**src/rtl/pwm_pkg.sv**
```systemverilog
// Shared definitions for the PWM peripheral: decoder states, command-byte
// field positions and the register map used by both decoder and register file.
package pwm_pkg;

    typedef enum logic [2:0] {
        IDLE,
        WR_DATA,
        WR_ISSUE,
        RD_ISSUE,
        RD_WAIT,
        RD_CAPTURE,
        RD_DUMMY
    } state_t;

    localparam int CMD_WR_BIT = 7;
    localparam int ADDR_MSB   = 5;

    localparam logic [ADDR_MSB:0] PERIOD_L  = 6'h00;
    localparam logic [ADDR_MSB:0] PERIOD_H  = 6'h01;
    localparam logic [ADDR_MSB:0] DUTY0_L   = 6'h02;
    localparam logic [ADDR_MSB:0] DUTY0_H   = 6'h03;
    localparam logic [ADDR_MSB:0] DUTY1_L   = 6'h04;
    localparam logic [ADDR_MSB:0] DUTY1_H   = 6'h05;
    localparam logic [ADDR_MSB:0] DUTY2_L   = 6'h06;
    localparam logic [ADDR_MSB:0] DUTY2_H   = 6'h07;
    localparam logic [ADDR_MSB:0] DUTY3_L   = 6'h08;
    localparam logic [ADDR_MSB:0] DUTY3_H   = 6'h09;
    localparam logic [ADDR_MSB:0] PRESCALE  = 6'h0A;
    localparam logic [ADDR_MSB:0] CONTROL   = 6'h0B;
    localparam logic [ADDR_MSB:0] STATUS    = 6'h0C;
    localparam logic [ADDR_MSB:0] FUNCTIONS = 6'h0D;

    // States in which the decoder waits on the SPI master and may time out.
    function automatic logic is_waiting(state_t s);
        return (s == WR_DATA) || (s == RD_DUMMY);
    endfunction

endpackage

```
**src/rtl/spi_cmd_decoder_if.sv**
```systemverilog
// Register-file access bus: the decoder is the master, the register file the slave.
interface spi_cmd_decoder_if #(
    parameter int ADDR_W = 6,
    parameter int DATA_W = 8
);
    logic              read;
    logic              write;
    logic [ADDR_W-1:0] addr;
    logic [DATA_W-1:0] data_write;
    logic [DATA_W-1:0] data_read;

    modport master (output read, output write, output addr, output data_write, input data_read);
    modport slave  (input read, input write, input addr, input data_write, output data_read);
endinterface

```
**src/rtl/spi_cmd_decoder_timeout.sv**
```systemverilog
// Idle-cycle counter for the decoder's wait states; expire fires on the cycle
// in which the count would reach TIMEOUT. TIMEOUT of 0 disables it.
module cmd_timeout_cnt #(
    parameter int TIMEOUT = 255
) (
    input  logic clk,
    input  logic rst_n,
    input  logic load,
    input  logic enable,
    output logic expire
);
    localparam int CW = (TIMEOUT > 1) ? $clog2(TIMEOUT + 1) : 1;

    logic [CW-1:0] count;

    always_ff @(posedge clk or negedge rst_n) begin
        if (!rst_n) begin
            count <= '0;
        end else if (load) begin
            count <= '0;
        end else if (enable) begin
            count <= count + CW'(1);
        end
    end

    assign expire = (TIMEOUT != 0) && enable && !load && (count == CW'(TIMEOUT - 1));

endmodule

```
**src/rtl/spi_cmd_decoder.sv**
```systemverilog
// Turns each 2-byte SPI frame into one register-file read or write and
// returns read data to the SPI bridge for shifting out.
module spi_cmd_decoder
    import pwm_pkg::*;
#(
    parameter int ADDR_W  = 6,
    parameter int DATA_W  = 8,
    parameter int TIMEOUT = 255
) (
    input  logic              clk,
    input  logic              rst_n,
    input  logic              frame_active,
    input  logic [DATA_W-1:0] rx_byte,
    input  logic              rx_valid,
    output logic [DATA_W-1:0] tx_byte,
    output logic              tx_load,
    output logic              busy,
    output logic              proto_err,
    spi_cmd_decoder_if.master reg_bus
);
    state_t state;
    logic   take;
    logic   waiting;
    logic   expire;

    assign take    = rx_valid && frame_active;
    assign waiting = is_waiting(state);

    // Held clear outside the wait states, so every entry starts from zero.
    cmd_timeout_cnt #(.TIMEOUT(TIMEOUT)) u_timeout (
        .clk    (clk),
        .rst_n  (rst_n),
        .load   (~waiting),
        .enable (waiting),
        .expire (expire)
    );

    always_ff @(posedge clk or negedge rst_n) begin
        if (!rst_n) begin
            state              <= IDLE;
            tx_byte            <= '0;
            tx_load            <= 1'b0;
            busy               <= 1'b0;
            proto_err          <= 1'b0;
            reg_bus.read       <= 1'b0;
            reg_bus.write      <= 1'b0;
            reg_bus.addr       <= '0;
            reg_bus.data_write <= '0;
        end else begin
            // NOTE: non-blocking throughout, and the strobes default low here so each
            // case branch only has to raise the one pulse it owns for a single cycle.
            reg_bus.read  <= 1'b0;
            reg_bus.write <= 1'b0;
            tx_load       <= 1'b0;
            proto_err     <= 1'b0;

            case (state)
                IDLE: begin
                    if (take) begin
                        reg_bus.addr <= rx_byte[ADDR_W-1:0];
                        busy         <= 1'b1;
                        if (rx_byte[CMD_WR_BIT]) begin
                            state <= WR_DATA;
                        end else begin
                            state        <= RD_ISSUE;
                            reg_bus.read <= 1'b1;
                        end
                    end
                end

                WR_DATA: begin
                    if (!frame_active) begin
                        state     <= IDLE;
                        busy      <= 1'b0;
                        proto_err <= 1'b1;
                    end else if (rx_valid) begin
                        reg_bus.data_write <= rx_byte;
                        reg_bus.write      <= 1'b1;
                        state              <= WR_ISSUE;
                    end else if (expire) begin
                        state     <= IDLE;
                        busy      <= 1'b0;
                        proto_err <= 1'b1;
                    end
                end

                WR_ISSUE: begin
                    state     <= IDLE;
                    busy      <= 1'b0;
                    proto_err <= take;
                end

                RD_ISSUE: begin
                    if (!frame_active) begin
                        state <= IDLE;
                        busy  <= 1'b0;
                    end else begin
                        state     <= RD_WAIT;
                        proto_err <= rx_valid;
                    end
                end

                RD_WAIT: begin
                    if (!frame_active) begin
                        state <= IDLE;
                        busy  <= 1'b0;
                    end else begin
                        tx_byte   <= reg_bus.data_read;
                        tx_load   <= 1'b1;
                        state     <= RD_CAPTURE;
                        proto_err <= rx_valid;
                    end
                end

                RD_CAPTURE: begin
                    if (!frame_active) begin
                        state <= IDLE;
                        busy  <= 1'b0;
                    end else begin
                        state     <= RD_DUMMY;
                        proto_err <= rx_valid;
                    end
                end

                RD_DUMMY: begin
                    // A dropped chip select here is the normal end of a read frame.
                    if (!frame_active || rx_valid) begin
                        state <= IDLE;
                        busy  <= 1'b0;
                    end else if (expire) begin
                        state     <= IDLE;
                        busy      <= 1'b0;
                        proto_err <= 1'b1;
                    end
                end

                default: begin
                    state <= IDLE;
                    busy  <= 1'b0;
                end
            endcase
        end
    end

endmodule

```
**src/flat_wrapper.sv**
```systemverilog
// flat-port wrapper written by rule: the top's interface ports become plain ports
module spi_cmd_decoder_flat import pwm_pkg::*;
#(
    parameter int ADDR_W  = 6,
    parameter int DATA_W  = 8,
    parameter int TIMEOUT = 255
)
  (clk, rst_n, frame_active, rx_byte, rx_valid, tx_byte, tx_load, busy, proto_err, reg_bus_read, reg_bus_write, reg_bus_addr, reg_bus_data_write, reg_bus_data_read);
  spi_cmd_decoder_if #(.ADDR_W(ADDR_W), .DATA_W(DATA_W)) reg_bus_i ();
  input  logic clk;
  input  logic rst_n;
  input  logic frame_active;
  input  logic [DATA_W-1:0] rx_byte;
  input  logic rx_valid;
  output logic [DATA_W-1:0] tx_byte;
  output logic tx_load;
  output logic busy;
  output logic proto_err;
  output wire logic [$bits(reg_bus_i.read)-1:0] reg_bus_read;
  output wire logic [$bits(reg_bus_i.write)-1:0] reg_bus_write;
  output wire logic [$bits(reg_bus_i.addr)-1:0] reg_bus_addr;
  output wire logic [$bits(reg_bus_i.data_write)-1:0] reg_bus_data_write;
  input wire logic [$bits(reg_bus_i.data_read)-1:0] reg_bus_data_read;
  assign reg_bus_read = reg_bus_i.read;
  assign reg_bus_write = reg_bus_i.write;
  assign reg_bus_addr = reg_bus_i.addr;
  assign reg_bus_data_write = reg_bus_i.data_write;
  assign reg_bus_i.data_read = reg_bus_data_read;
  spi_cmd_decoder #(.ADDR_W(ADDR_W), .DATA_W(DATA_W), .TIMEOUT(TIMEOUT)) u_core (.clk(clk), .rst_n(rst_n), .frame_active(frame_active), .rx_byte(rx_byte), .rx_valid(rx_valid), .tx_byte(tx_byte), .tx_load(tx_load), .busy(busy), .proto_err(proto_err), .reg_bus(reg_bus_i));
endmodule
```
**config.mk**
```make
export PLATFORM = ihp-sg13g2
export DESIGN_NAME = spi_cmd_decoder_flat
export DESIGN_NICKNAME = d
export VERILOG_FILES = /design/src/rtl/pwm_pkg.sv /design/src/rtl/spi_cmd_decoder_if.sv /design/src/rtl/spi_cmd_decoder_timeout.sv /design/src/rtl/spi_cmd_decoder.sv /design/src/flat_wrapper.sv
export SDC_FILE = /design/constraint.sdc
export NUM_CORES = 1
export LEC_CHECK = 0
export ABC_CLOCK_PERIOD_IN_PS = 1000
export BUFFER_PORTS_ARGS = -buffer_cell sg13g2_buf_2
export CAP_MARGIN = 20
export CORE_MARGIN = 35
export CORE_UTILIZATION = 47
export DETAILED_ROUTE_END_ITERATION = 10
export HOLD_SLACK_MARGIN = 0.15
export PLACE_DENSITY = 0.75
export SETUP_SLACK_MARGIN = 0.5
export SLEW_MARGIN = 10
export SYNTH_ARGS = -nofsm -noshare
export SYNTH_HDL_FRONTEND = slang
export SYNTH_SLANG_ARGS = --single-unit
```
**constraint.sdc**
```tcl
create_clock -name clk -period 1 [get_ports clk]
set_clock_uncertainty 0.1 [all_clocks]
set_input_delay 0.15 -clock clk [delete_from_list [all_inputs] [get_ports clk]]
set_output_delay 0.15 -clock clk [all_outputs]
set_load 0.05 [all_outputs]
```
==> summary.md, run 1 <==
| Metric | Value |
|---|---|
| Status | finished with violations |
| Violations in the final reports | hold timing, setup timing |
| Arr. time, crit path | 1.07 ns |
| Final setup vio count | 20 |
| Sequential area share after synthesis | 0.615 |
| Most frequent cells in the layout | buf_1 (53), buf_8 (34), dfrbpq_2 (32), buf_2 (29), mux2_1 (23) |
| Max Cap Viol | 0 |
| Max incr delay on CP | 0.23 ns |
| # diodes | 0 |
| Mean post-synth cell area | 21.8 µm² |
| Final worst-path cycle share | 1.07 |
| Syn_nets | 159 |
| Hold Fails Final Rpt | 1 |
| Die ar. | 22,600 µm² |
| Yosys reg bits | 38 |
| Tightest Hold Check Type | input pin to flop |
| RSZ-0062 raised after global routing | true |
| R2r worst-path depth | 6 |
| Post-DP HPWL | 5.39 mm |
| Fraction of layout cells with a size suffix above 1 | 0.467 |
| Critical path depth in cells | 6 |
| Final core utilization | 0.771 |
| CP endpoint kind | flop |
| Cell count after synthesis | 139 |
| CP bufs+invs | 2 |
| H-Tree Depth | 3 |
| Clock Sink Count | 38 |
| Final nets | 278 |
| Area grow syn2layout | 54.3% |
| Max-fanout violation count | 0 |
| Total number of vias | 1,460 |
| GP Congestion | 0.576 |
| Core box area | 6060 µm² |
| Kind of cell adding the most delay to the critical path | simple AND/OR/NAND/NOR gates |
| Final WS setup | -0.0734 ns |
| Die height | 150 µm |
| Overall power | 5.64 mW |
| CTS Buf Count | 9 |
| Startpoint types | flop |
| # DRC | 0 |
| Vias in the first global route | 1,502 |
| Antenna Violating Nets Remaining | 0 |
| First-pass GRT wire length | 10.7 mm |
| Root buffer cell | buf_4 |
| CTS tree | built |
| Power Dens Cells | 1210 nW/µm² |
| DR iter-0 viols | 60 |
| Post-Route WL | 7.53 mm |
| Hold Path Stages | 2 |
| PortBufs | 46 |
| Number of distinct library cells after synthesis | 25 |
| Worst-Margin Slew | 0.177 ns |
| # IOs | 47 |
| Largest net degree at the start of global routing | 9 |
| Initial antenna violation count | 0 |
| Worst EP required | 0.99 ns |
| Clock latency at the later pin of the worst-skew pair | 0.22 ns |
| Final min period | 1.07 ns |
| GR Util All Layers | 0.0437 |
| Max-slew violations | 0 |
| CP Cell Sequence | buf_1 -> nor2b_2 -> nand2_2 -> nor3_2 -> buf_8 -> mux2_1 |
| Commonest non-fill, non-tap cell in the layout | buf_1 |
| DRT Pass-1 Iters | 4 |
| Yosys warnings | 1 |
| Wire length per cell | 28.8 µm |
| Max clock buf depth | 2 |
| Fin Hold WS | -0.0211 ns |
| Initial Util | 0.499 |
| CP max-delay cell | dfrbpq_2 |
| Total congestion overflow | 0 |
| Worst VDD drop | 7.43 mV |
| Relative slew slack | 0.930 |
| Post-route setup TNS | -0.904 ns |
| Vias/cell | 5.59 |
| Rows | 20 |
| Leak | 140 nW |
| Crit Path Class | flop to flop |
| Max frequency | 0.932 GHz |
| Cell Area, Synth | 3030 µm² |
| CP Max Fanout | 7 |
| # Taps | 0 |
| Die Wd | 150 µm |
| Reg2Reg Setup Slack | -0.07 ns |
| Clk slew on worst S/H paths | 0.04 ns |
==> path summary, 6_finish.rpt <==
kind                                         startpoint                            to
min in group asynchronous                         rst_n             u_core.tx_byte[2]
hold reg to reg            u_core.reg_bus.data_write[3]  u_core.reg_bus.data_write[3]
max in group asynchronous                         rst_n             u_core.tx_byte[1]
setup reg to reg                        u_core.state[1]        u_core.reg_bus.addr[1]
hold / removal                               rx_byte[7]           u_core.reg_bus.read
setup / recovery                        u_core.state[1]        u_core.reg_bus.addr[1]
==> timing repair <==
item,in CTS,in global routing
hold endpoints to repair,29,29
endpoints found under the setup margin,96,65
setup buffers,32,6
pin swaps,6,4
resized for setup,74,5
cloned,0,0
==> sequential cells by signal, summed over array words and instances, names as in the netlist, 3 cells and up <==
name                       count
u_core.reg_bus.data_write      8
u_core.tx_byte                 8
u_core.state                   3
u_core.reg_bus.addr            6
u_core.u_timeout.count         8
==> logic make-up (layout without fill, tap and decap cells) <==
family | Yosys count | count (layout) | share of synthesized area
AOI/OAI and AO/OA | 16 | 16 | 0.0491
muxes | 23 | 23 | 0.138
DFF | 38 | 38 | 0.615
xor gates and xnor gates | 7 | 7 | 0.0336
and+or+nand+nor | 45 | 45 | 0.132
buffers and inverters | 10 | 132 | 0.0318
==> where the power goes <==
group,switching [mW],total [mW],internal (mW)
sequential,0.192,2.84,2.65
combinational,1.00,2.09,1.09
clock,0.346,0.715,0.369
total,1.54,5.64,4.10
==> cell type report <==
cell class                 count  area [µm²]
fill                         216        1390
timing repair buffer         114        1440
sequential                    38        1920
clock inverter                 2        10.9
multi-input combinational     91        1120
inverter                       4        27.2
clock buffer                  12         152
==> synthesized netlist by cell type <==
cell | instances | area, µm²
dfrbpq_1 | 38 | 1860
mux2_1 | 23 | 417
nor2_1 | 13 | 94.3
o21ai_1 | 11 | 99.8
nand2_1 | 7 | 50.8
xor2_1 | 6 | 87.1
nor2b_1 | 5 | 45.4
buf_2 | 4 | 36.3
inv_1 | 4 | 21.8
or2_1 | 4 | 36.3
a21oi_1 | 3 | 27.2
nand4_1 | 3 | 32.7
a22oi_1 | 2 | 21.7
and2_1 | 2 | 18.1
nand2b_1 | 2 | 18.1
nand3_1 | 2 | 18.1
nor3_1 | 2 | 18.1
and4_2 | 1 | 16.3
buf_4 | 1 | 14.5
buf_8 | 1 | 23.6
nand3b_1 | 1 | 12.7
nor2b_2 | 1 | 12.7
nor3_2 | 1 | 16.3
nor4_1 | 1 | 10.9
xnor2_1 | 1 | 14.5
==> per-layer routing <==
metal,wire length (µm),track usage
Metal4,119,0
Metal2,4340,0.114
Metal5,0,0
Metal3,3070,0.0660
==> through the flow <==
stage	cells	setup slack [ns]	instance area (µm²)
floorplan	139	0.00881	3170
global placement	209	0.000556	3720
detailed placement	209	-0.0335	3720
CTS	255	-0.0217	4600
global route	261	-0.113	4670
finish	261	-0.0734	4670
==> worst register-to-register path: stages (launching register included) <==
cell and delay, ns:
dfrbpq_2 0.23, buf_1 0.10, nor2b_2 0.07, nand2_2 0.08, nor3_2 0.10, buf_8 0.11, mux2_1 0.16
Power figures use the tool's default switching activity.
==> run 2, diff against run 1 <==
--- a/config.mk
+++ b/config.mk
@@ -14,6 +14,7 @@
 export HOLD_SLACK_MARGIN = 0.15
 export PLACE_DENSITY = 0.75
 export SETUP_SLACK_MARGIN = 0.5
+export SKIP_CTS_REPAIR_TIMING = 1
 export SLEW_MARGIN = 10
 export SYNTH_ARGS = -nofsm -noshare
 export SYNTH_HDL_FRONTEND = slang
==> run 2 against run 1 <==
  * The flow still finishes with violations (hold timing, setup timing)
  * Global-route usage fell by 0.47 points
  * Combinational power down 2%
  * Critical path type unchanged
  * Highest routed layer unchanged
  * Critical path depth decreased by 1
  * Non-clock buffer count decreased by 8
  * Flip-flop and latch count stayed put
  * Sequential share of layout area is 0.87 points higher
  * Clock power up 2%
==> summary.md, run 2 (synthesis gave the netlist of run 1 again) <==
| Metric | Value |
|---|---|
| P_int | 4.08 mW |
| DRT Pass-1 Iters | 4 |
| DR iter-0 viols | 37 |
| Final worst-path cycle share | 1.03 |
| CP endpoint kind | flop |
| CTS Buf Count | 9 |
| Final Instance Area | 4570 µm² |
| Max-slew violations | 0 |
| Logic gate share of total power | 0.364 |
| GR Metal3 Demand/Resource | 0.0628 |
| Max-fanout violation count | 0 |
| Final WS setup | -0.0284 ns |
| Final min period | 1.03 ns |
| Antenna Violating Nets Remaining | 0 |
| Largest net degree at the start of global routing | 9 |
| Seq pwr share | 0.506 |
| RSZ-0062 raised after global routing | true |
| Placed Instances | 209 |
| Startpoint types | flop |
| Busiest grt layer | Metal2 |
| Placed inst area | 3720 µm² |
| CP Cell Sequence | or2_1 -> mux2_1 -> buf_2 -> o21ai_1 -> o21ai_1 |
| Core box area | 6060 µm² |
| CTS tree | built |
| GR Util All Layers | 0.0389 |
| Clock power frac | 0.129 |
| Hold Fails Final Rpt | 1 |
| # Taps | 0 |
| # diodes | 0 |
| Max incr delay on CP | 0.23 ns |
| Commonest non-fill, non-tap cell in the layout | buf_1 |
| Power Dens Cells | 1230 nW/µm² |
| Leak | 142 nW |
| Net Switching | 1.55 mW |
| Kind of cell adding the most delay to the critical path | flip-flops |
| Rows | 20 |
| # IOs | 47 |
| Fin Hold WS | -0.0355 ns |
| Max frequency | 0.972 GHz |
| Clock latency at the later pin of the worst-skew pair | 0.22 ns |
| Final cell count without fillers | 253 |
| Sw Share | 0.276 |
| Post-Route WL | 7.55 mm |
| Vias/cell | 5.45 |
| Initial antenna violation count | 0 |
| Total number of vias | 1,380 |
| Final nets | 270 |
| Root buffer cell | buf_4 |
| Die ar. | 22,600 µm² |
| Status | finished with violations |
| CP bufs+invs | 1 |
| H-Tree Depth | 3 |
| Crit path top cell by count | o21ai_1 |
| Clk slew on worst S/H paths | 0.04 ns |
| Tightest Hold Check Type | input pin to flop |
| Initial Util | 0.499 |
| Worst EP required | 1.01 ns |
| GRT Metal2 Usage | 0.0963 |
| Die Wd | 150 µm |
| Max Cap Viol | 0 |
| Violations in the final reports | hold timing, setup timing |
| CP Max Fanout | 7 |
| Most frequent cells in the layout | buf_1 (47), buf_8 (32), dfrbpq_2 (31), buf_2 (29), mux2_1 (23) |
| Crit Path Class | flop to flop |
| Vias in the first global route | 1,367 |
| Reg2Reg Setup Slack | -0.03 ns |
| First-pass GRT wire length | 9.49 mm |
| Overall power | 5.63 mW |
| Biggest registers after layout | u_core.reg_bus.data_write: 8 flops, u_core.tx_byte: 8 flops, u_core.u_timeout.count: 8 flops |
| Post-DP HPWL | 5.39 mm |
| Final setup vio count | 4 |
| PortBufs | 46 |
| # DRC | 0 |
| Final core utilization | 0.754 |
| Relative slew slack | 0.943 |
| Max clock buf depth | 2 |
| GP Congestion | 0.576 |
| Die height | 150 µm |
| Area grow syn2layout | 51.0% |
| Arr. time, crit path | 1.03 ns |
| Grt Metal4 use | 0 |
| Pre-CTS WS | -0.0335 ns |
| Clock Sink Count | 38 |
| Worst VDD drop | 9.19 mV |
| Fraction of layout cells with a size suffix above 1 | 0.462 |
| CP max-delay cell | dfrbpq_2 |
| Worst-Margin Slew | 0.143 ns |
| Wire length per cell | 29.9 µm |
| Total congestion overflow | 0 |
run 2: area by class of cell:
class	instances	area, µm²
sequential	38	1920
fill	228	1490
timing repair buffer	106	1350
multi-input combinational	91	1110
clock buffer	12	152
inverter	4	27.2
clock inverter	2	10.9
run 2: path summary, 6_finish.rpt:
path,endpoint,from,cells after the start
max,u_core.state[1],u_core.state[2],5
min,u_core.reg_bus.read,rx_byte[7],2
max reg2reg,u_core.state[1],u_core.state[2],5
min reg2reg,u_core.tx_byte[2],u_core.tx_byte[2],1
max in group asynchronous,u_core.reg_bus.data_write[3],rst_n,2
min in group asynchronous,u_core.tx_byte[2],rst_n,1
run 2: metal layers:
layer   vias to the layer above  wire length [µm]
Metal1                      731                 -
Metal2                      638              4550
Metal3                       11              2960
Metal4                        0                40
Metal5                        -                 0
run 2: through the flow:
stage,TNS (ns),hold WS (ns)
floorplan,0,0.103
global placement,0,0.185
detailed placement,-0.383,0.188
global route,-0.584,-0.0507
CTS,-0.186,-0.0466
finish,-0.0637,-0.0355
run 2: power by group through the flow:
stage                     combinational (mW)  clock [mW]  sequential, mW
after floorplan                        0.309           0            3.40
after global placement                  1.35           0            2.79
after detailed placement                1.36           0            2.81
after CTS                               1.37       0.725            2.79
after global routing                    2.14       0.786            2.87
final                                   2.05       0.729            2.85
==> run 3, diff against run 2 <==
--- a/config.mk
+++ b/config.mk
@@ -13,7 +13,6 @@
 export DETAILED_ROUTE_END_ITERATION = 10
 export HOLD_SLACK_MARGIN = 0.15
 export PLACE_DENSITY = 0.75
-export SETUP_SLACK_MARGIN = 0.5
 export SKIP_CTS_REPAIR_TIMING = 1
 export SLEW_MARGIN = 10
 export SYNTH_ARGS = -nofsm -noshare
==> run 3 against run 2 <==
  * The flow finishes with violations (setup timing)
  * Utilization is 5.1 points lower
  * Flip-flop and latch count stayed put
  * Critical path depth is 2 higher
  * Final cell count is 1.2% higher
  * Highest routed layer unchanged
  * Combinational power is 31% lower
  * Via count is 3.7% higher
  * Setup slack worse by 0.022 ns
  * Clock-buffer cell count is 2 higher
  * First-iteration DRC count is 76% higher
  * Global-route usage is 0.075 points higher
==> summary.md, run 3 (synthesis gave the netlist of run 1 again) <==
| Metric | Value |
|---|---|
| Max-slew violations | 0 |
| # Taps | 0 |
| Power Dens Cells | 1140 nW/µm² |
| Final setup vio count | 18 |
| Pre-CTS WS | -0.0785 ns |
| # DRC | 0 |
| Final worst-path cycle share | 1.05 |
| GR Util All Layers | 0.0397 |
| Hold EP | u_core.state[0] |
| Antenna Violating Nets Remaining | 0 |
| Final Instance Area | 4260 µm² |
| Min-Delay Startpoint | frame_active |
| Clock power frac | 0.152 |
| Die Wd | 150 µm |
| P_int | 3.45 mW |
| H-Tree Depth | 3 |
| Total number of vias | 1,431 |
| Placed Instances | 217 |
| Reg2Reg Setup Slack | -0.05 ns |
| Post-DP HPWL | 5.38 mm |
| Commonest non-fill, non-tap cell in the layout | buf_2 |
| RSZ-0062 raised after global routing | true |
| Relative slew slack | 0.932 |
| Final min period | 1.05 ns |
| Post-route setup TNS | -0.528 ns |
| Largest net degree at the start of global routing | 9 |
| Core box area | 6060 µm² |
| Initial antenna violation count | 0 |
| Die height | 150 µm |
| Clock latency at the later pin of the worst-skew pair | 0.21 ns |
| Die ar. | 22,600 µm² |
| Hold Path Stages | 5 |
| Leak | 147 nW |
| # IOs | 47 |
| # diodes | 0 |
| Clock Sink Count | 38 |
| Crit Path Class | flop to flop |
| Vias in the first global route | 1,366 |
| Logic gate share of total power | 0.290 |
| DRT Pass-1 Iters | 4 |
| Worst VDD drop | 9.42 mV |
| PortBufs | 46 |
| Critical R2R Launch | u_core.state[1] |
| Final WS setup | -0.0509 ns |
| Status | finished with violations |
| Max clock buf depth | 2 |
| Arr. time, crit path | 1.05 ns |
| Area grow syn2layout | 40.7% |
| Startpoint types | flop |
| Final nets | 271 |
| CTS Buf Count | 9 |
| Initial Util | 0.499 |
| Overall power | 4.85 mW |
| CP endpoint kind | flop |
| Post-Route WL | 6.98 mm |
| Vias/cell | 5.59 |
| CP max-delay cell | dfrbpq_2 |
| Final core utilization | 0.703 |
| CTS tree | built |
| Critical Path Start | u_core.state[1] |
| R2r worst-path depth | 7 |
| Max Cap Viol | 0 |
| GP Congestion | 0.547 |
| Tightest Hold Check Type | input pin to flop |
| Rows | 20 |
| Violations in the final reports | setup timing |
| Clk slew on worst S/H paths | 0.04 ns |
| Fin Hold WS | 0.145 ns |
| First-pass GRT wire length | 9.72 mm |
| Worst EP required | 1.00 ns |
| Most frequent cells in the layout | buf_2 (52), buf_1 (38), dfrbpq_1 (35), mux2_1 (22), dlygate4sd3_1 (17) |
| Worst reg2reg endpoint | u_core.reg_bus.data_write[5] |
| Total congestion overflow | 0 |
| Fraction of layout cells with a size suffix above 1 | 0.313 |
| Worst-Margin Slew | 0.171 ns |
| Net Switching | 1.40 mW |
| Max incr delay on CP | 0.21 ns |
| DR iter-0 viols | 65 |
| Biggest registers after layout | u_core.reg_bus.data_write: 8 flops, u_core.tx_byte: 8 flops, u_core.u_timeout.count: 8 flops |
| Placed inst area | 3700 µm² |
| Final cell count without fillers | 256 |
| CP Max Fanout | 8 |
| CP Cell Sequence | buf_1 -> nor2b_2 -> nand2_2 -> buf_1 -> nor2b_2 -> buf_8 -> mux2_1 |
| Wire length per cell | 27.3 µm |
| Seq pwr share | 0.558 |
| Max frequency | 0.952 GHz |
| Max-fanout violation count | 0 |
| Root buffer cell | buf_4 |
| Hold Fails Final Rpt | 0 |
| Sw Share | 0.288 |
-- run 3: changes by cell type in the layout (fill, tap and decap cells not counted), sizes merged --
cell | previous run | this run
buf | 118 | 104
dlygate4sd3 | 0 | 17
-- run 3: power groups by stage --
stage	sequential, mW	clock (mW)	combinational [mW]
2_1_floorplan	3.31	0	0.296
3_3_place_gp	2.71	0	1.35
3_5_place_dp	2.73	0	1.36
4_1_cts	2.71	0.763	1.37
5_1_grt	2.74	0.809	1.49
6_report	2.71	0.738	1.41
-- run 3: area by class of cell --
class / count / area (µm²)
Sequential cell: 38 / 1870
Fill cell: 263 / 1800
Timing Repair Buffer: 107 / 1090
Inverter: 4 / 23.6
Clock buffer: 14 / 167
Clock inverter: 2 / 10.9
Multi-Input combinational cell: 91 / 1100
-- run 3: how the worst max path moves through the flow --
stage                                   endpoint
floorplan                            u_core.busy
global placement               u_core.tx_byte[3]
detailed placement              u_core.proto_err
CTS                             u_core.proto_err
global route                     u_core.state[2]
finish              u_core.reg_bus.data_write[5]
-- run 3: worst max-delay path, delay by kind of cell, from the launching register on --
kind / cells / cell delay [ns]
DFF: 1 / 0.21
and+or+nand+nor: 3 / 0.20
muxes: 1 / 0.16
buffers and inverters: 3 / 0.27
-- run 3: layer usage --
metal   vias up  routed length, µm  track usage
Metal1      737                  -            -
Metal2      649               3850        0.100
Metal3       45               2890       0.0615
Metal4        0                241      0.00120
Metal5        -                  0            0
